<file path="src/rtl/calc_pkg.sv">
// Shared calculator definitions: key codes, keypad scanner states and the
// row/column to key-code lookup used by keypad_scanner.
package calc_pkg;

  localparam logic [3:0] KEY_ADD  = 4'd10;
  localparam logic [3:0] KEY_SUB  = 4'd11;
  localparam logic [3:0] KEY_MUL  = 4'd12;
  localparam logic [3:0] KEY_CLR  = 4'd13;
  localparam logic [3:0] KEY_STAR = 4'd14;
  localparam logic [3:0] KEY_HASH = 4'd15;

  typedef enum logic [1:0] {
    SCAN     = 2'd0,
    DEBOUNCE = 2'd1,
    HELD     = 2'd2,
    RELEASE  = 2'd3
  } scan_state_t;

  // Physical keypad layout: row 0 is the top row, column 0 the leftmost.
  function automatic logic [3:0] key_lookup(input logic [1:0] row, input logic [1:0] col);
    logic [3:0] code;
    case ({row, col})
      4'h0:    code = 4'd1;
      4'h1:    code = 4'd2;
      4'h2:    code = 4'd3;
      4'h3:    code = KEY_ADD;
      4'h4:    code = 4'd4;
      4'h5:    code = 4'd5;
      4'h6:    code = 4'd6;
      4'h7:    code = KEY_SUB;
      4'h8:    code = 4'd7;
      4'h9:    code = 4'd8;
      4'hA:    code = 4'd9;
      4'hB:    code = KEY_MUL;
      4'hC:    code = KEY_STAR;
      4'hD:    code = 4'd0;
      4'hE:    code = KEY_HASH;
      default: code = KEY_CLR;
    endcase
    return code;
  endfunction

endpackage

</file>
<file path="src/rtl/scan_tick_gen.sv">
// Scan prescaler: counts 0..SCAN_DIV-1 and raises tick for the single cycle
// on which the count wraps.
module scan_tick_gen #(
  parameter int SCAN_DIV = 100000
) (
  input  logic clk,
  input  logic rst_n,
  output logic tick
);

  localparam int CW = $clog2(SCAN_DIV);

  logic [CW-1:0] cnt_reg;

  assign tick = (cnt_reg == CW'(SCAN_DIV - 1));

  always_ff @(posedge clk or negedge rst_n) begin
    if (!rst_n) begin
      cnt_reg <= '0;
    end else if (tick) begin
      cnt_reg <= '0;
    end else begin
      cnt_reg <= cnt_reg + 1'b1;
    end
  end

endmodule

</file>
<file path="src/rtl/keypad_scanner.sv">
// 4x4 keypad scanner/debouncer: one key_valid strobe per accepted press.
// Optional auto-repeat while held is enabled by defining KEYPAD_REPEAT_EN.
module keypad_scanner
  import calc_pkg::*;
#(
  parameter int SCAN_DIV       = 100000,
  parameter int DEBOUNCE_TICKS = 10,
  parameter int REPEAT_DELAY   = 250,
  parameter int REPEAT_PERIOD  = 50
) (
  input  logic       CLOCK_50,
  input  logic       Resetn,
  input  logic [3:0] ROW,
  output logic [3:0] COL,
  output logic [3:0] key_code,
  output logic       key_valid,
  output logic       key_held
);

  localparam int              CNT_W   = $clog2(DEBOUNCE_TICKS + 1);
  localparam logic [CNT_W-1:0] DB_CNT  = CNT_W'(DEBOUNCE_TICKS);
  localparam logic [CNT_W-1:0] CNT_ONE = CNT_W'(1);

  if (SCAN_DIV < 2 || DEBOUNCE_TICKS < 1 || REPEAT_DELAY < 1 || REPEAT_PERIOD < 1) begin : g_bad_params
    $error("keypad_scanner: invalid parameter set");
  end

  // Index of the (lowest) low bit of an active-low one-hot vector.
  function automatic logic [1:0] low_index(input logic [3:0] v);
    logic [1:0] idx;
    if (!v[0])      idx = 2'd0;
    else if (!v[1]) idx = 2'd1;
    else if (!v[2]) idx = 2'd2;
    else            idx = 2'd3;
    return idx;
  endfunction

  logic              tick;
  logic [3:0]        row_meta_reg, rs_reg;
  scan_state_t       state_reg, state_next;
  logic [3:0]        col_reg, col_next;
  logic [3:0]        pat_reg, pat_next;
  logic [1:0]        row_idx_reg, row_idx_next;
  logic [1:0]        col_idx_reg, col_idx_next;
  logic [CNT_W-1:0]  cnt_reg, cnt_next, cnt_inc;
  logic [3:0]        key_code_reg, key_code_next;
  logic              key_valid_reg, key_valid_next;
  logic              key_held_reg, key_held_next;
  logic              one_low;
  logic              accept;

`ifdef KEYPAD_REPEAT_EN
  localparam int REP_MAX = (REPEAT_DELAY > REPEAT_PERIOD) ? REPEAT_DELAY : REPEAT_PERIOD;
  localparam int REP_W   = $clog2(REP_MAX + 1);
  localparam logic [REP_W-1:0] REP_DELAY_CNT  = REP_W'(REPEAT_DELAY);
  localparam logic [REP_W-1:0] REP_PERIOD_CNT = REP_W'(REPEAT_PERIOD);

  logic [REP_W-1:0] rep_cnt_reg, rep_cnt_next;
  logic             rep_armed_reg, rep_armed_next;
`endif

  scan_tick_gen #(.SCAN_DIV(SCAN_DIV)) u_tick (
    .clk   (CLOCK_50),
    .rst_n (Resetn),
    .tick  (tick)
  );

  assign one_low   = ($countones(~rs_reg) == 1);
  assign cnt_inc   = cnt_reg + 1'b1;
  assign COL       = col_reg;
  assign key_code  = key_code_reg;
  assign key_valid = key_valid_reg;
  assign key_held  = key_held_reg;

  always_comb begin
    state_next     = state_reg;
    col_next       = col_reg;
    pat_next       = pat_reg;
    row_idx_next   = row_idx_reg;
    col_idx_next   = col_idx_reg;
    cnt_next       = cnt_reg;
    key_code_next  = key_code_reg;
    key_valid_next = 1'b0;
    key_held_next  = key_held_reg;
    accept         = 1'b0;
`ifdef KEYPAD_REPEAT_EN
    rep_cnt_next   = rep_cnt_reg;
    rep_armed_next = rep_armed_reg;
`endif
    if (tick) begin
      unique case (state_reg)
        SCAN: begin
          if (one_low) begin
            pat_next     = rs_reg;
            row_idx_next = low_index(rs_reg);
            col_idx_next = low_index(col_reg);
            cnt_next     = CNT_ONE;
            if (CNT_ONE == DB_CNT) accept = 1'b1;
            else                   state_next = DEBOUNCE;
          end else begin
            col_next = {col_reg[2:0], col_reg[3]};
          end
        end
        DEBOUNCE: begin
          if (rs_reg == pat_reg) begin
            cnt_next = cnt_inc;
            if (cnt_inc == DB_CNT) accept = 1'b1;
          end else begin
            state_next = SCAN;
          end
        end
        HELD: begin
          // Only a fully released keypad counts; extra keys are ignored.
          if (rs_reg == 4'hF) begin
            cnt_next = CNT_ONE;
`ifdef KEYPAD_REPEAT_EN
            rep_cnt_next   = '0;
            rep_armed_next = 1'b0;
`endif
            if (CNT_ONE == DB_CNT) begin
              key_held_next = 1'b0;
              state_next    = SCAN;
            end else begin
              state_next = RELEASE;
            end
          end
`ifdef KEYPAD_REPEAT_EN
          else begin
            rep_cnt_next = rep_cnt_reg + 1'b1;
            if (rep_cnt_next == (rep_armed_reg ? REP_PERIOD_CNT : REP_DELAY_CNT)) begin
              rep_cnt_next   = '0;
              rep_armed_next = 1'b1;
              key_valid_next = 1'b1;
            end
          end
`endif
        end
        RELEASE: begin
          if (rs_reg == 4'hF) begin
            cnt_next = cnt_inc;
            if (cnt_inc == DB_CNT) begin
              key_held_next = 1'b0;
              state_next    = SCAN;
            end
          end else begin
            state_next = HELD;
          end
        end
        default: state_next = SCAN;
      endcase
    end
    if (accept) begin
      state_next     = HELD;
      key_code_next  = key_lookup(row_idx_next, col_idx_next);
      key_valid_next = 1'b1;
      key_held_next  = 1'b1;
`ifdef KEYPAD_REPEAT_EN
      rep_cnt_next   = '0;
      rep_armed_next = 1'b0;
`endif
    end
  end

  always_ff @(posedge CLOCK_50 or negedge Resetn) begin
    if (!Resetn) begin
      row_meta_reg  <= 4'hF;
      rs_reg        <= 4'hF;
      state_reg     <= SCAN;
      col_reg       <= 4'b1110;
      pat_reg       <= 4'hF;
      row_idx_reg   <= 2'd0;
      col_idx_reg   <= 2'd0;
      cnt_reg       <= '0;
      key_code_reg  <= 4'd0;
      key_valid_reg <= 1'b0;
      key_held_reg  <= 1'b0;
`ifdef KEYPAD_REPEAT_EN
      rep_cnt_reg   <= '0;
      rep_armed_reg <= 1'b0;
`endif
    end else begin
      row_meta_reg  <= ROW;
      rs_reg        <= row_meta_reg;
      state_reg     <= state_next;
      col_reg       <= col_next;
      pat_reg       <= pat_next;
      row_idx_reg   <= row_idx_next;
      col_idx_reg   <= col_idx_next;
      cnt_reg       <= cnt_next;
      key_code_reg  <= key_code_next;
      key_valid_reg <= key_valid_next;
      key_held_reg  <= key_held_next;
`ifdef KEYPAD_REPEAT_EN
      rep_cnt_reg   <= rep_cnt_next;
      rep_armed_reg <= rep_armed_next;
`endif
    end
  end

endmodule
</file>
<file path="config.mk">
export PLATFORM = ihp-sg13g2
export DESIGN_NAME = keypad_scanner
export DESIGN_NICKNAME = d
export VERILOG_FILES = /design/src/rtl/calc_pkg.sv /design/src/rtl/scan_tick_gen.sv /design/src/rtl/keypad_scanner.sv
export SDC_FILE = /design/constraint.sdc
export NUM_CORES = 1
export LEC_CHECK = 0
export ABC_AREA = 0
export BUFFER_PORTS_ARGS = -buffer_cell sg13g2_buf_2
export CAP_MARGIN = 30
export CORE_ASPECT_RATIO = 1.25
export CORE_MARGIN = 20
export CORE_UTILIZATION = 55
export CTS_BUF_LIST = sg13g2_buf_4
export DETAILED_ROUTE_END_ITERATION = 7
export PLACE_DENSITY_LB_ADDON = 0.3
export SLEW_MARGIN = 20
export SYNTH_ARGS = -nofsm -noshare
export SYNTH_HDL_FRONTEND = slang
export SYNTH_SLANG_ARGS = --single-unit
export TNS_END_PERCENT = 30
</file>
<file path="constraint.sdc">
create_clock -name CLOCK_50 -period 1.6 [get_ports CLOCK_50]
set_clock_uncertainty 0.15 [all_clocks]
set_input_delay 0.08 -clock CLOCK_50 [delete_from_list [all_inputs] [get_ports CLOCK_50]]
set_output_delay 0.08 -clock CLOCK_50 [all_outputs]
set_load 0.05 [all_outputs]
</file>
<file path="ihp-sg13g2_excerpts/config.mk">
# Some lines of ihp-sg13g2/config.mk
# A value set with ?= is a default, which the design's own settings replace.
export DONT_USE_CELLS += \
sg13g2_lgcp_1 \
sg13g2_sighold \
sg13g2_slgcp_1 \
sg13g2_dfrbp_2
export IO_PLACER_V ?= Metal2
export IO_PLACER_H ?= Metal3
export CORE_MARGIN ?= 17.5
export PLACE_DENSITY ?= 0.65
export MIN_ROUTING_LAYER    ?= Metal2
export MAX_ROUTING_LAYER    ?= Metal5
</file>
<file path="ihp-sg13g2_excerpts/tech.lef">
# Some lines of ihp-sg13g2/lef/sg13g2_tech.lef
LAYER Metal2
  TYPE ROUTING ;
  DIRECTION VERTICAL ;
  PITCH 0.48 ;
  WIDTH 0.20 ;
END Metal2
LAYER Metal3
  TYPE ROUTING ;
  DIRECTION HORIZONTAL ;
  PITCH 0.42 ;
  WIDTH 0.20 ;
END Metal3
LAYER Metal4
  TYPE ROUTING ;
  DIRECTION VERTICAL ;
  PITCH 0.48 ;
  WIDTH 0.20 ;
END Metal4
LAYER Metal5
  TYPE ROUTING ;
  DIRECTION HORIZONTAL ;
  PITCH 0.42 ;
  WIDTH 0.20 ;
END Metal5
# Some lines of ihp-sg13g2/lef/sg13g2_stdcell.lef
SITE CoreSite
  CLASS CORE ;
  SIZE 0.48 BY 3.78 ;
END CoreSite
</file>
<file path="ihp-sg13g2_excerpts/setRC.tcl">
# Some lines of ihp-sg13g2/setRC.tcl
# Resistance in kohm and capacitance in pF, per um of wire. Final timing uses extracted values instead.
set_layer_rc -layer Metal2 -resistance 2.53519E-03 -capacitance 1.69121E-04
set_layer_rc -layer Metal3 -resistance 1.54329E-03 -capacitance 1.82832E-04
set_layer_rc -layer Metal4 -resistance 6.31424E-04 -capacitance 1.66454E-04
set_layer_rc -layer Metal5 -resistance 6.84051E-04 -capacitance 8.57431E-05
set_wire_rc -signal -resistance 2.07259E-03 -capacitance 1.73072E-04
set_wire_rc -clock -resistance 2.48603E-03 -capacitance 1.44812E-04
</file>
<file path="ihp-sg13g2_excerpts/cells.lib">
/* Parts of the Liberty data used for synthesis and timing (excerpt, values as in the source). It
   holds, for a selection of cell families, the type with the most instances after synthesis of run
   1. Some cells of the worst setup path after layout of run 1 are included. Delay tables are given
   for some arcs of that path, cut to the rows and columns near its slews and loads. Where several
   tables fit an arc's edges, the slowest sets its delay; tables that set no delay on this path are
   left out. Everything else is left out. */
/* ihp-sg13g2/lib/sg13g2_stdcell_typ_1p20V_25C.lib */
library (sg13g2_stdcell_typ_1p20V_25C) {
  delay_model : table_lookup;
  capacitive_load_unit (1,pf);
  leakage_power_unit : "1pW";
  time_unit : "1ns";
  voltage_unit : "1V";
  nom_temperature : 25;
  nom_voltage : 1.2;
  operating_conditions (sg13g2_stdcell_typ_1p20V_25C) {
    process : 1;
    temperature : 25;
    voltage : 1.2;
  }
  lu_table_template (TIMING_DELAY_7x7ds1) {
    variable_1 : input_net_transition;
    variable_2 : total_output_net_capacitance;
  }
  cell (sg13g2_a221oi_1) {
    area : 14.5152;
    pin (Y) {
      direction : "output";
      function : "!((A1*A2)+(B1*B2)+C1)";
      max_capacitance : 0.3;
      timing () {
        related_pin : "B1";
        timing_sense : negative_unate;
        timing_type : combinational;
        when : "(A1 * !A2 * B2 * !C1)";
        cell_rise (TIMING_DELAY_7x7ds1) {
          index_1 ("0.0186, 0.0966");
          index_2 ("0.001, 0.0234");
          values ( \
            "0.0954356, 0.296232", \
            "0.122105, 0.32595" \
          );
        }
      }
    }
    pin (A1) {
      direction : "input";
      capacitance : 0.00296655;
      rise_capacitance : 0.00294125;
      fall_capacitance : 0.00299185;
    }
    pin (A2) {
      direction : "input";
      capacitance : 0.00300247;
      rise_capacitance : 0.00305076;
      fall_capacitance : 0.00295419;
    }
    pin (B1) {
      direction : "input";
      capacitance : 0.00292453;
      rise_capacitance : 0.00291621;
      fall_capacitance : 0.00293285;
    }
    pin (B2) {
      direction : "input";
      capacitance : 0.00302059;
      rise_capacitance : 0.00308525;
      fall_capacitance : 0.00295594;
    }
    pin (C1) {
      direction : "input";
      capacitance : 0.0028559;
      rise_capacitance : 0.00293337;
      fall_capacitance : 0.00277843;
    }
  }
  cell (sg13g2_and2_2) {
    area : 10.8864;
    pin (X) {
      direction : "output";
      function : "(A*B)";
      max_capacitance : 0.6;
      timing () {
        related_pin : "B";
        timing_sense : positive_unate;
        timing_type : combinational;
        cell_rise (TIMING_DELAY_7x7ds1) {
          index_1 ("0.0966, 0.174, 0.3294");
          index_2 ("0.001, 0.0468, 0.078");
          values ( \
            "0.119986, 0.198528, 0.24261", \
            "0.144608, 0.224905, 0.269037", \
            "0.181627, 0.265615, 0.309697" \
          );
        }
      }
    }
    pin (A) {
      direction : "input";
      capacitance : 0.00253864;
      rise_capacitance : 0.00254264;
      fall_capacitance : 0.00253463;
    }
    pin (B) {
      direction : "input";
      capacitance : 0.00255322;
      rise_capacitance : 0.00261141;
      fall_capacitance : 0.00249503;
    }
  }
  cell (sg13g2_dfrbpq_1) {
    area : 48.9888;
    cell_leakage_power : 510.516;
    pin (Q) {
      direction : "output";
      function : "IQ";
      max_capacitance : 0.3;
    }
    pin (CLK) {
      direction : "input";
      capacitance : 0.00276968;
      rise_capacitance : 0.00296935;
      fall_capacitance : 0.00253673;
    }
    pin (D) {
      direction : "input";
      capacitance : 0.00141962;
      rise_capacitance : 0.00140953;
      fall_capacitance : 0.00142972;
    }
    pin (RESET_B) {
      direction : "input";
      capacitance : 0.00508666;
      rise_capacitance : 0.00509659;
      fall_capacitance : 0.00507838;
    }
    ff (IQ,IQN) {
      clear : "RESET_B'";
      clocked_on : "CLK";
      next_state : "D";
    }
  }
  cell (sg13g2_dfrbpq_2) {
    area : 50.8032;
    pin (Q) {
      direction : "output";
      function : "IQ";
      max_capacitance : 0.6;
      timing () {
        related_pin : "CLK";
        timing_sense : non_unate;
        timing_type : rising_edge;
        cell_rise (TIMING_DELAY_7x7ds1) {
          index_1 ("0.0186, 0.0966, 0.174");
          index_2 ("0.001, 0.0468, 0.078");
          values ( \
            "0.167479, 0.239245, 0.282804", \
            "0.205028, 0.276785, 0.320311", \
            "0.230715, 0.302456, 0.345941" \
          );
        }
      }
    }
    pin (CLK) {
      direction : "input";
      capacitance : 0.00277906;
      rise_capacitance : 0.00297907;
      fall_capacitance : 0.00254571;
    }
    pin (D) {
      direction : "input";
      capacitance : 0.00142328;
      rise_capacitance : 0.00141333;
      fall_capacitance : 0.00143324;
    }
    pin (RESET_B) {
      direction : "input";
      capacitance : 0.00513072;
      rise_capacitance : 0.00514108;
      fall_capacitance : 0.00512209;
    }
    ff (IQ,IQN) {
      clear : "RESET_B'";
      clocked_on : "CLK";
      next_state : "D";
    }
  }
  cell (sg13g2_inv_1) {
    area : 5.4432;
    cell_leakage_power : 63.0032;
    pin (Y) {
      direction : "output";
      function : "!(A)";
      max_capacitance : 0.3;
    }
    pin (A) {
      direction : "input";
      capacitance : 0.00286745;
      rise_capacitance : 0.0029192;
      fall_capacitance : 0.00281571;
    }
  }
  cell (sg13g2_inv_2) {
    area : 7.2576;
    pin (Y) {
      direction : "output";
      function : "!(A)";
      max_capacitance : 0.6;
      timing () {
        related_pin : "A";
        timing_sense : negative_unate;
        timing_type : combinational;
        cell_fall (TIMING_DELAY_7x7ds1) {
          index_1 ("0.0186, 0.0966, 0.174");
          index_2 ("0.001, 0.0468");
          values ( \
            "0.0173028, 0.0716669", \
            "0.0342181, 0.117249", \
            "0.0429622, 0.15119" \
          );
        }
      }
    }
    pin (A) {
      direction : "input";
      capacitance : 0.00567488;
      rise_capacitance : 0.0057764;
      fall_capacitance : 0.00557335;
    }
  }
  cell (sg13g2_mux2_1) {
    area : 18.144;
    pin (X) {
      direction : "output";
      function : "(!S*A0)+(S*A1)";
      max_capacitance : 0.3;
      timing () {
        related_pin : "S";
        timing_sense : positive_unate;
        timing_type : combinational;
        when : "(!A0 * A1)";
        cell_fall (TIMING_DELAY_7x7ds1) {
          index_1 ("0.0186, 0.0966");
          index_2 ("0.001, 0.0234");
          values ( \
            "0.108231, 0.174103", \
            "0.13872, 0.20482" \
          );
        }
      }
    }
    pin (A0) {
      direction : "input";
      capacitance : 0.00278055;
      rise_capacitance : 0.00282301;
      fall_capacitance : 0.00273808;
    }
    pin (A1) {
      direction : "input";
      capacitance : 0.00288461;
      rise_capacitance : 0.0029269;
      fall_capacitance : 0.00284232;
    }
    pin (S) {
      direction : "input";
      capacitance : 0.00505031;
      rise_capacitance : 0.00509659;
      fall_capacitance : 0.00500403;
    }
  }
  cell (sg13g2_nand2_1) {
    area : 7.2576;
    cell_leakage_power : 81.2456;
    pin (Y) {
      direction : "output";
      function : "!(A*B)";
      max_capacitance : 0.3;
    }
    pin (A) {
      direction : "input";
      capacitance : 0.00288593;
      rise_capacitance : 0.00292764;
      fall_capacitance : 0.00284422;
    }
    pin (B) {
      direction : "input";
      capacitance : 0.00297812;
      rise_capacitance : 0.00309603;
      fall_capacitance : 0.0028602;
    }
  }
  cell (sg13g2_nand4_1) {
    area : 10.8864;
    pin (Y) {
      direction : "output";
      function : "!(A*B*C*D)";
      max_capacitance : 0.3;
      timing () {
        related_pin : "B";
        timing_sense : negative_unate;
        timing_type : combinational;
        cell_fall (TIMING_DELAY_7x7ds1) {
          index_1 ("0.0186, 0.0966");
          index_2 ("0.001, 0.0234, 0.039");
          values ( \
            "0.0712232, 0.249198, 0.371532", \
            "0.0971045, 0.281225, 0.404159" \
          );
        }
      }
    }
    pin (A) {
      direction : "input";
      capacitance : 0.00287103;
      rise_capacitance : 0.00290247;
      fall_capacitance : 0.00283958;
    }
    pin (B) {
      direction : "input";
      capacitance : 0.00301034;
      rise_capacitance : 0.00310698;
      fall_capacitance : 0.00291369;
    }
    pin (C) {
      direction : "input";
      capacitance : 0.00302907;
      rise_capacitance : 0.00313842;
      fall_capacitance : 0.00291972;
    }
    pin (D) {
      direction : "input";
      capacitance : 0.00299934;
      rise_capacitance : 0.00312127;
      fall_capacitance : 0.00287742;
    }
  }
  cell (sg13g2_nor2_1) {
    area : 7.2576;
    cell_leakage_power : 82.9235;
    pin (Y) {
      direction : "output";
      function : "!(A+B)";
      max_capacitance : 0.3;
    }
    pin (A) {
      direction : "input";
      capacitance : 0.00304068;
      rise_capacitance : 0.00301218;
      fall_capacitance : 0.00306918;
    }
    pin (B) {
      direction : "input";
      capacitance : 0.00291906;
      rise_capacitance : 0.00299277;
      fall_capacitance : 0.00284534;
    }
  }
  cell (sg13g2_o21ai_1) {
    area : 9.072;
    cell_leakage_power : 126.64;
    pin (Y) {
      direction : "output";
      function : "!((A1+A2)*B1)";
      max_capacitance : 0.3;
      timing () {
        related_pin : "A1";
        timing_sense : negative_unate;
        timing_type : combinational;
        cell_rise (TIMING_DELAY_7x7ds1) {
          index_1 ("0.0966, 0.174, 0.3294");
          index_2 ("0.001, 0.0234");
          values ( \
            "0.0953483, 0.256032", \
            "0.113884, 0.283765", \
            "0.14018, 0.334521" \
          );
        }
      }
    }
    pin (A1) {
      direction : "input";
      capacitance : 0.00337155;
      rise_capacitance : 0.00346418;
      fall_capacitance : 0.00327892;
    }
    pin (A2) {
      direction : "input";
      capacitance : 0.0033406;
      rise_capacitance : 0.00352754;
      fall_capacitance : 0.00315366;
    }
    pin (B1) {
      direction : "input";
      capacitance : 0.00320963;
      rise_capacitance : 0.00329962;
      fall_capacitance : 0.00311964;
    }
  }
}
</file>
---- Cells and area after synthesis of run 1, for the excerpt's cell types ----
cells by type
  cell type         number  area of all instances (sq um)
  dfrbpq_1          49      2,400.5
  nand2_1           29      210.5
  nor2_1            19      137.9
  inv_1             19      103.4
  o21ai_1           15      136.1
  mux2_1            9       163.3
  a221oi_1          6       87.1
  nand4_1           6       65.3
  inv_2             1       7.3
  other types (19)  91      1,037.8
  all cells         244     4,349.1

---- Worst setup path after layout of run 1, arc by arc ----
Extracted parasitics: loads include the wires, and delays are computed at the effective capacitance, not at the whole load.
launch
  kind .................................... flip-flop to flip-flop
  clock arrival at the launching flip-flop .. 0.2285 ns
arc by arc
  cell type  arc       edge in and out  wire delay to the input (ns)  input slew (ns)  fanout  load capacitance (pF)  cell delay (ns)  output arrival (ns)
  dfrbpq_2   CLK -> Q  rise -> rise     0.0000                        0.0477           2       0.0088                 0.1937           0.4222
  nor2b_1    B_N -> Y  rise -> rise     0.0001                        0.0327           1       0.0039                 0.0952           0.5175
  and4_2     D -> X    rise -> rise     0.0000                        0.0531           4       0.0182                 0.2176           0.7351
  nand4_1    B -> Y    rise -> fall     0.0002                        0.0693           2       0.0088                 0.1512           0.8866
  o21ai_1    A1 -> Y   fall -> rise     0.0001                        0.1384           2       0.0125                 0.1906           1.0772
  and2_2     B -> X    rise -> rise     0.0002                        0.1596           3       0.0158                 0.1659           1.2433
  inv_2      A -> Y    rise -> fall     0.0002                        0.0513           2       0.0088                 0.0356           1.2792
  mux2_1     S -> X    fall -> fall     0.0001                        0.0243           1       0.0054                 0.1234           1.4027
  a221oi_1   B1 -> Y   fall -> rise     0.0001                        0.0419           1       0.0023                 0.1154           1.5181
end of the path
  arrival ................................. 1.5181 ns
  required time ........................... 1.5443 ns
  path slack .............................. 0.0262 ns

==> results of run 1 <==
worst paths after layout:
kind	slack, ns	start	cells past startpoint	end
max in group asynchronous	0.52	Resetn	4	row_meta_reg[1]
worst max register to register	0.03	u_tick.cnt_reg[16]	8	key_code[0]
min in group asynchronous	0.29	Resetn	2	cnt_reg[2]
worst min-delay path	0.05	row_meta_reg[2]	0	rs_reg[2]
worst max-delay path	0.03	u_tick.cnt_reg[16]	8	key_code[0]
worst min register to register	0.05	row_meta_reg[2]	0	rs_reg[2]
metrics by stage:
| step | std cells | area, um^2 | hold WS, ns |
|---|---|---|---|
| global placement | 290 | 4720 | 0.0338 |
| global route | 327 | 5130 | 0.0510 |
| detailed placement | 290 | 4720 | 0.0345 |
| CTS | 311 | 4970 | 0.0469 |
| floorplan | 244 | 4360 | -0.0192 |
| finish | 327 | 5130 | 0.0462 |
power groups by stage:
stage / sequential [uW] / combinational, uW / clock, uW
3_5_place_dp: 1670 / 45.5 / 0
4_1_cts: 1650 / 53.0 / 507
2_1_floorplan: 1670 / 17.7 / 0
5_1_grt: 1650 / 63.0 / 548
6_report: 1650 / 57.9 / 491
3_3_place_gp: 1670 / 44.3 / 0
critical path, delay by kind of cell, from the launching register on:
kind | cells | cell delay (ns)
DFF | 1 | 0.19
muxes | 1 | 0.12
AOI/OAI and AO/OA | 2 | 0.31
and+or+nand+nor | 4 | 0.64
buffers and inverters | 1 | 0.04
per-layer routing:
layer,track usage,vias up
Metal5,0,-
Metal4,0,2
Metal3,0.0813,58
Metal2,0.162,868
Metal1,-,1043
cell type report:
| cell class | instances | area [um^2] | share of cell area |
|---|---|---|---|
| Clock buffer | 9 | 131 | 0.0255 |
| Clock inverter | 7 | 38.1 | 0.00742 |
| Inverter | 20 | 111 | 0.0216 |
| Multi-Input combinational cell | 170 | 1830 | 0.356 |
| Sequential cell | 49 | 2420 | 0.471 |
| Timing Repair Buffer | 72 | 611 | 0.119 |
repair_timing:
action	CTS	global route
hold buffers	5	0
pin swaps	1	12
endpoints found under the setup margin	1	18
hold endpoints to repair	7	0
gates resized for setup	1	17
setup buffers	0	16
cells by family (layout without fill, tap and decap cells):
family	after synthesis	after routing	synth area share
flops	49	49	0.552
mux	9	9	0.0375
xor+xnor	19	19	0.0634
buf+inv	25	108	0.0342
simple gates	107	107	0.229
compound gates	35	35	0.0834
Yosys cell counts:
cell	instances	area, um^2
or3_1	2	25.4
a221oi_1	6	87.1
dfrbpq_1	49	2400
a21o_1	3	38.1
nor3_1	4	36.3
o21ai_1	15	136
a22oi_1	1	10.8
nor2_1	19	138
and4_1	8	116
inv_2	1	7.26
nand3_1	13	118
a21oi_1	10	90.7
or4_1	2	29.0
inv_1	19	103
xor2_1	5	72.6
buf_1	4	29.0
nand3b_1	3	38.1
nor4_2	1	21.8
mux2_1	9	163
xnor2_1	14	203
nand2_1	29	210
nor4_1	2	21.8
nor2b_1	5	45.4
buf_2	1	9.07
and2_1	8	72.6
nand2b_1	1	9.07
nand4_1	6	65.3
and3_1	4	50.8
==> out/metrics.yaml, run 1 <==
global_routing:
  gr-total-overflow: 0
  grt_util_all_layers: 0.0585
  antenna_found_initial: 0
  grt_pass1_vias: 1815
  grt_pass1_wl_um: 10800
  grt_max_degree: 9
timing:
  rsz0062_at_grt: "true"
  setup_tns_ns: 0
  hold_violations: 0
  max_slew_margin: 0.880
  setup_violations: 0
  fin_crit_ns: 1.57
  fin_ws_ns: 0.0262
  tightest_slew_ns: 0.300
  fmax_mhz: 635
  drv_fanout: 0
  finalCritPeriodShare: 0.984
  maxSlewViolCount: 0
final_layout:
  largest_register_ffs: 17
  nFillCells: 359
  final_util: 0.686
  final_cell_mix: "buf_1 (46), dfrbpq_1 (40), nand2_1 (29)"
  final_common_cell: "buf_1"
  drive_gt1_frac: 0.153
  area_delta_synth_final_pct: 18.0
  antenna-diode-count: 0
  finalNetCount: 328
outcome:
  status: "complete, no violations"
power:
  p_leak_uw: 0.173
  fin_total_pwr_uw: 2200
  pwr-share-comb: 0.026
  p_switching_uw: 308
  ir_drop_mv: 5.32
  cell_internal_pwr_uw: 1890
  sw_frac_of_total: 0.140
  clkPwrFrac: 0.223
  powerDensity_mw_per_mm2: 429
  seqPwrFrac: 0.751
routing:
  wl_um: 7010
  wl_metal2_um: 3840
  wl_metal4_um: 393
  remaining_drc_errors: 0
  ant_nets: 0
  wl_per_cell_um: 21.4
  vias: 1971
  dr.max_layer_used: "Metal5"
  post_drt_via_cell_ratio: 6.03
  wl_metal3_um: 2760
  firstDrtPassIters: 4
  drtIter0Drc: 129
floorplanning:
  rows: 25
  die_x_um: 120
  core_area_mm2: 0.00748
  die_h_um: 139
  start_util: 0.581
  tap_cells: 0
  dieArea_mm2: 0.0167
  io_pins: 16
critical_path:
  worstPathRequired_ns: 1.54
  start_kind: "flop"
  arrival_ns: 1.52
  criticalPathCategory: "reg -> reg"
  crit_fanout: 4
  cp_slowest_cell: "and4_2"
  critical_path.max_stage_delay_ns: 0.22
  path_cells: "nor2b_1 > and4_2 > nand4_1 > o21ai_1 > and2_2 > inv_2 > mux2_1 > a221oi_1"
  crit_path_end_kind: "flop"
placement:
  gp_congestion: 0.481
  dpl.hpwl_um: 5140
  dp_slack_ns: -0.00368
  io_buffers: 15
logic_synthesis:
  syn-cell-area_mm2: 0.00435
  synth-seq-cells: 49
  ys_types: 28
  seq_area_frac_synth: 0.552
  synth_nets: 250
  netlist_instances: 244
  syn_area_per_cell_um2: 17.8
  yosysWarnings: 1
clocking:
  clkTransAtPathRegs_ns: 0.05
  cts-root-buf: "buf_4"
  cts.htree.levels: 3
  numCtsBuffers: 9
  tritoncts: "done"
  clk_latency_ns: 0.23
  cts.path.max_buffers: 2
  cts_sinks: 49
worst_hold_path:
  hold_class: "reg -> reg"
job:
  max_cap_violations: 0
Note: power is estimated with default switching activity, not from simulation.
==> run 2, diff against run 1 <==
Settings changed: PLACE_DENSITY from default to 0.79, PLACE_DENSITY_LB_ADDON 0.3 to default.
==> run 2 against run 1 <==
Compared with the run above:
- the run now ends with setup timing unresolved
- sequential share of layout area up 0.090 points
- count of clock-buffer cells in the layout did not move
- sequential power barely moved
- combinational power fell by 7.9%
- critical path depth stayed put
- utilization decreased by 0.39 points
- register-to-register slack worse by 0.06 ns
- total power decreased by 0.50%
- setup slack worse by 0.060 ns
- largest cell class unchanged
- largest power group unchanged
==> out/metrics.yaml, run 2 (synthesis gave the netlist of run 1 again) <==
outcome:
  status: "finished with violations"
  violations: "setup timing"
clocking:
  clkTransAtPathRegs_ns: 0.04
  clk_latency_ns: 0.24
  cts_sinks: 49
  numCtsBuffers: 9
  cts-root-buf: "buf_4"
  cts.path.max_buffers: 2
  cts.htree.levels: 3
  tritoncts: "done"
routing:
  wl_metal4_um: 247
  vias: 1947
  firstDrtPassIters: 4
  wl_metal3_um: 2670
  remaining_drc_errors: 0
  wl_metal2_um: 3820
  wl_per_cell_um: 20.8
  ant_nets: 0
  wl_um: 6750
  post_drt_via_cell_ratio: 5.99
  drtIter0Drc: 73
critical_path:
  worstPathRequired_ns: 1.54
  criticalPathCategory: "reg -> reg"
  cp-startpoint: "u_tick.cnt_reg[15]"
  crit_end: "key_code[0]"
  crit_fanout: 5
  arrival_ns: 1.57
  reg2regPathDepth: 8
  crit_path_end_kind: "flop"
  r2r-end: "key_code[0]"
  start_kind: "flop"
  reg2reg_slack_ns: -0.03
  r2r_start: "u_tick.cnt_reg[15]"
global_routing:
  grt_pass1_wl_um: 10700
  grt_pass1_vias: 1857
  antenna_found_initial: 0
  gr-total-overflow: 0
  grt_util_all_layers: 0.0572
  grt_max_degree: 9
timing:
  fin_ws_ns: -0.0336
  rsz0062_at_grt: "true"
  max_slew_margin: 0.880
  tightest_slew_ns: 0.301
  finalCritPeriodShare: 1.02
  hold_violations: 0
  drv_fanout: 0
  maxSlewViolCount: 0
  fmax_mhz: 612
  fin_crit_ns: 1.63
  setup_violations: 2
  whs_ns: 0.0473
floorplanning:
  die_h_um: 139
  start_util: 0.581
  core_area_mm2: 0.00748
  tap_cells: 0
  die_x_um: 120
  rows: 25
  dieArea_mm2: 0.0167
  io_pins: 16
placement:
  gp_congestion: 0.491
  dp_slack_ns: 0.00721
  placed_area_mm2: 0.00471
  io_buffers: 15
  dpl.cell_count: 289
  dpl.hpwl_um: 4910
final_layout:
  finalNetCount: 326
  final_common_cell: "dfrbpq_1"
  nFillCells: 369
  area_delta_synth_final_pct: 17.4
  antenna-diode-count: 0
  stdcell_count: 325
  seq_area_mm2: 0.00241
  fin_area_mm2: 0.00510
  largest_register_ffs: 17
  final_cell_mix: "dfrbpq_1 (45), buf_1 (43), nand2_1 (29)"
  drive_gt1_frac: 0.145
  multiInputGateArea_mm2: 0.00182
power:
  powerDensity_mw_per_mm2: 429
  p_leak_uw: 0.174
  ir_drop_mv: 4.16
worst_hold_path:
  hold_class: "reg -> reg"
job:
  max_cap_violations: 0
## run 2: timing repair
| item | CTS | global route |
|---|---|---|
| gates resized for setup | 1 | 14 |
| endpoints found under the setup margin | 2 | 15 |
| hold buffers | 5 | 0 |
| setup buffers | 1 | 14 |
| pin swaps | 2 | 9 |
| endpoints found under the hold margin | 9 | 0 |
## run 2: worst min path at each step
stage,start,endpoint,slack (ns),depth (start not counted)
final,row_meta_reg[2],rs_reg[2],0.05,0
after global routing,row_meta_reg[2],rs_reg[2],0.05,0
after CTS,row_meta_reg[2],rs_reg[2],0.05,0
after detailed placement,row_meta_reg[2],rs_reg[2],0.03,0
after global placement,row_meta_reg[0],rs_reg[0],0.03,0
after floorplan,ROW[0],row_meta_reg[0],-0.02,1
## run 2: layer usage
layer / vias up / share of wire / global-route usage
Metal2: 851 / 0.57 / 0.156
Metal5: - / 0 / 0
Metal3: 52 / 0.40 / 0.0817
Metal1: 1044 / - / -
Metal4: 0 / 0.037 / 0
## run 2: critical path: stages (launching register included)
cell	delay, ns
dfrbpq_2	0.19
nor2b_2	0.09
and4_2	0.22
and4_1	0.20
nand3_1	0.13
and2_2	0.14
inv_2	0.04
mux2_1	0.17
a221oi_1	0.15
## run 2: final cells by class
cell class | count | area share
Multi-Input combinational cell | 170 | 0.357
Sequential cell | 49 | 0.472
Clock buffer | 9 | 0.0256
Timing Repair Buffer | 70 | 0.116
Inverter | 20 | 0.0217
Clock inverter | 7 | 0.00747
## run 2: report_power, final
part	switching, uW	internal [uW]	total [uW]
combinational	28.8	24.4	53.3
clock	265	220	485
sequential	7.23	1640	1650
## run 2: metrics by stage
step	setup TNS [ns]	utilization	power [uW]
after floorplan	-0.0626	-	1690
after global placement	0	0.630	1710
after detailed placement	0	0.630	1720
after CTS	0	0.664	2200
after global routing	-0.373	0.682	2250
final	-0.0520	0.682	2190
==> run 3, diff against run 2 <==
Settings changed: CORE_UTILIZATION 55 to 40, PLACE_DENSITY 0.79 to default.
==> run 3 against run 2 <==
Compared with the run above:
- the run still ends with setup timing unresolved
- critical path depth rose by 1
- setup slack improved by 0.031 ns
- non-clock buffer count unchanged
- flip-flop and latch count unchanged
- fmax increased by 1.9%
- total power up 0.57%
- design area fell by 0.11%
- sequential power about the same
- via count increased by 3.0%
- register-to-register slack gained 0.03 ns
- critical endpoint is now key_code[1]
- largest power group unchanged
- highest routed layer unchanged
==> out/metrics.yaml, run 3 (synthesis gave the netlist of run 1 again) <==
placement:
  dpl.hpwl_um: 5190
  io_buffers: 15
  gp_congestion: 0.491
timing:
  finalCritPeriodShare: 1.00
  fin_ws_ns: -0.00249
  setup_violations: 2
  drv_fanout: 0
  hold_violations: 0
  whs_ns: 0.0444
  rsz0062_at_grt: "true"
  setup_tns_ns: -0.00354
  maxSlewViolCount: 0
  fmax_mhz: 624
  max_slew_margin: 0.879
  tightest_slew_ns: 0.303
  fin_crit_ns: 1.60
final_layout:
  multiInputGateArea_mm2: 0.00182
  area_delta_synth_final_pct: 17.2
  finalNetCount: 326
  antenna-diode-count: 0
  largest_register_ffs: 17
  seq_area_mm2: 0.00241
  final_cell_mix: "dfrbpq_1 (44), buf_1 (44), nand2_1 (29)"
  drive_gt1_frac: 0.138
  nFillCells: 612
power:
  pwr-share-comb: 0.023
  powerDensity_mw_per_mm2: 432
  sw_frac_of_total: 0.142
  p_switching_uw: 314
  clkPwrFrac: 0.227
  p_leak_uw: 0.360
  cell_internal_pwr_uw: 1890
  ir_drop_mv: 3.51
  seqPwrFrac: 0.749
floorplanning:
  io_pins: 16
  tap_cells: 0
  start_util: 0.414
  core_area_mm2: 0.0105
  rows: 30
  dieArea_mm2: 0.0209
  die_h_um: 157
  die_x_um: 133
global_routing:
  grt_pass1_wl_um: 11200
  grt_pass1_vias: 1935
  gr-total-overflow: 0
  grt_util_all_layers: 0.0481
  grt_max_degree: 9
  antenna_found_initial: 0
critical_path:
  arrival_ns: 1.56
  crit_fanout: 4
  path_cells: "and4_1 > and2_2 > and4_2 > buf_1 > and4_1 > a21oi_1 > inv_1 > o21ai_1 > a22oi_1"
  cpMostUsedCell: "and4_1"
  crit_path_end_kind: "flop"
  critical_path.max_stage_delay_ns: 0.20
  start_kind: "flop"
  criticalPathCategory: "reg -> reg"
  worstPathRequired_ns: 1.56
  cp_slowest_cell: "dfrbpq_2"
clocking:
  cts.htree.levels: 3
  cts.path.max_buffers: 2
  clk_latency_ns: 0.23
  clkTransAtPathRegs_ns: 0.05
  numCtsBuffers: 9
  tritoncts: "done"
  cts-root-buf: "buf_4"
  cts_sinks: 49
outcome:
  violations: "setup timing"
  status: "finished with violations"
routing:
  firstDrtPassIters: 4
  remaining_drc_errors: 0
  ant_nets: 0
  drtIter0Drc: 80
  wl_um: 7070
  wl_per_cell_um: 21.8
  post_drt_via_cell_ratio: 6.17
  vias: 2005
worst_hold_path:
  hold_class: "reg -> reg"
job:
  max_cap_violations: 0
[run 3: final cells by class]
type	instances	share of cell area
clock buffer	9	0.0256
timing repair buffer	70	0.116
multi-input combinational	170	0.357
sequential	49	0.473
inverter	20	0.0217
clock inverter	7	0.00747
[run 3: what timing repair did]
item	in CTS	in global routing
endpoints found under the hold margin	9	0
setup endpoints to repair	1	14
hold buffers	5	0
gates resized for setup	1	11
pin swaps	2	10
setup buffers	1	11
[run 3: through the flow]
stage	utilization	setup slack, ns	total power [uW]	area (um^2)	std cells
floorplan	-	-0.0523	1690	4360	244
global placement	0.451	0.0183	1710	4740	292
detailed placement	0.451	-0.00121	1720	4740	292
CTS	0.476	0.000972	2210	5000	314
global route	0.485	-0.105	2260	5100	325
finish	0.485	-0.00249	2200	5100	325
[run 3: worst paths after layout]
kind                                   start                 to  slack, ns  cells past startpoint
setup / recovery           u_tick.cnt_reg[1]        key_code[1]     -0.002                      9
hold / removal               row_meta_reg[1]          rs_reg[1]       0.04                      0
setup reg to reg           u_tick.cnt_reg[1]        key_code[1]     -0.002                      9
hold reg to reg              row_meta_reg[1]          rs_reg[1]       0.04                      0
max in group asynchronous             Resetn         cnt_reg[3]       0.55                      4
min in group asynchronous             Resetn  u_tick.cnt_reg[7]       0.29                      2
[run 3: worst max-delay path, delay by kind of cell, from the launching register on]
family / cells / cell delay (ns)
compound gates: 3 / 0.25
buf+inv: 2 / 0.21
flops: 1 / 0.20
simple gates: 4 / 0.68
[run 3: power by group through the flow]
stage / clock, uW / sequential (uW) / combinational, uW
2_1_floorplan: 0 / 1670 / 17.7
3_3_place_gp: 0 / 1670 / 43.4
3_5_place_dp: 0 / 1670 / 43.9
4_1_cts: 513 / 1650 / 51.4
5_1_grt: 551 / 1650 / 56.7
6_report: 500 / 1650 / 51.4
[run 3: layer usage]
metal,global-route usage,up-vias,wire length [um]
Metal1,-,1042,-
Metal2,0.129,914,3790
Metal3,0.0712,49,2950
Metal4,0,0,324
Metal5,0,-,0
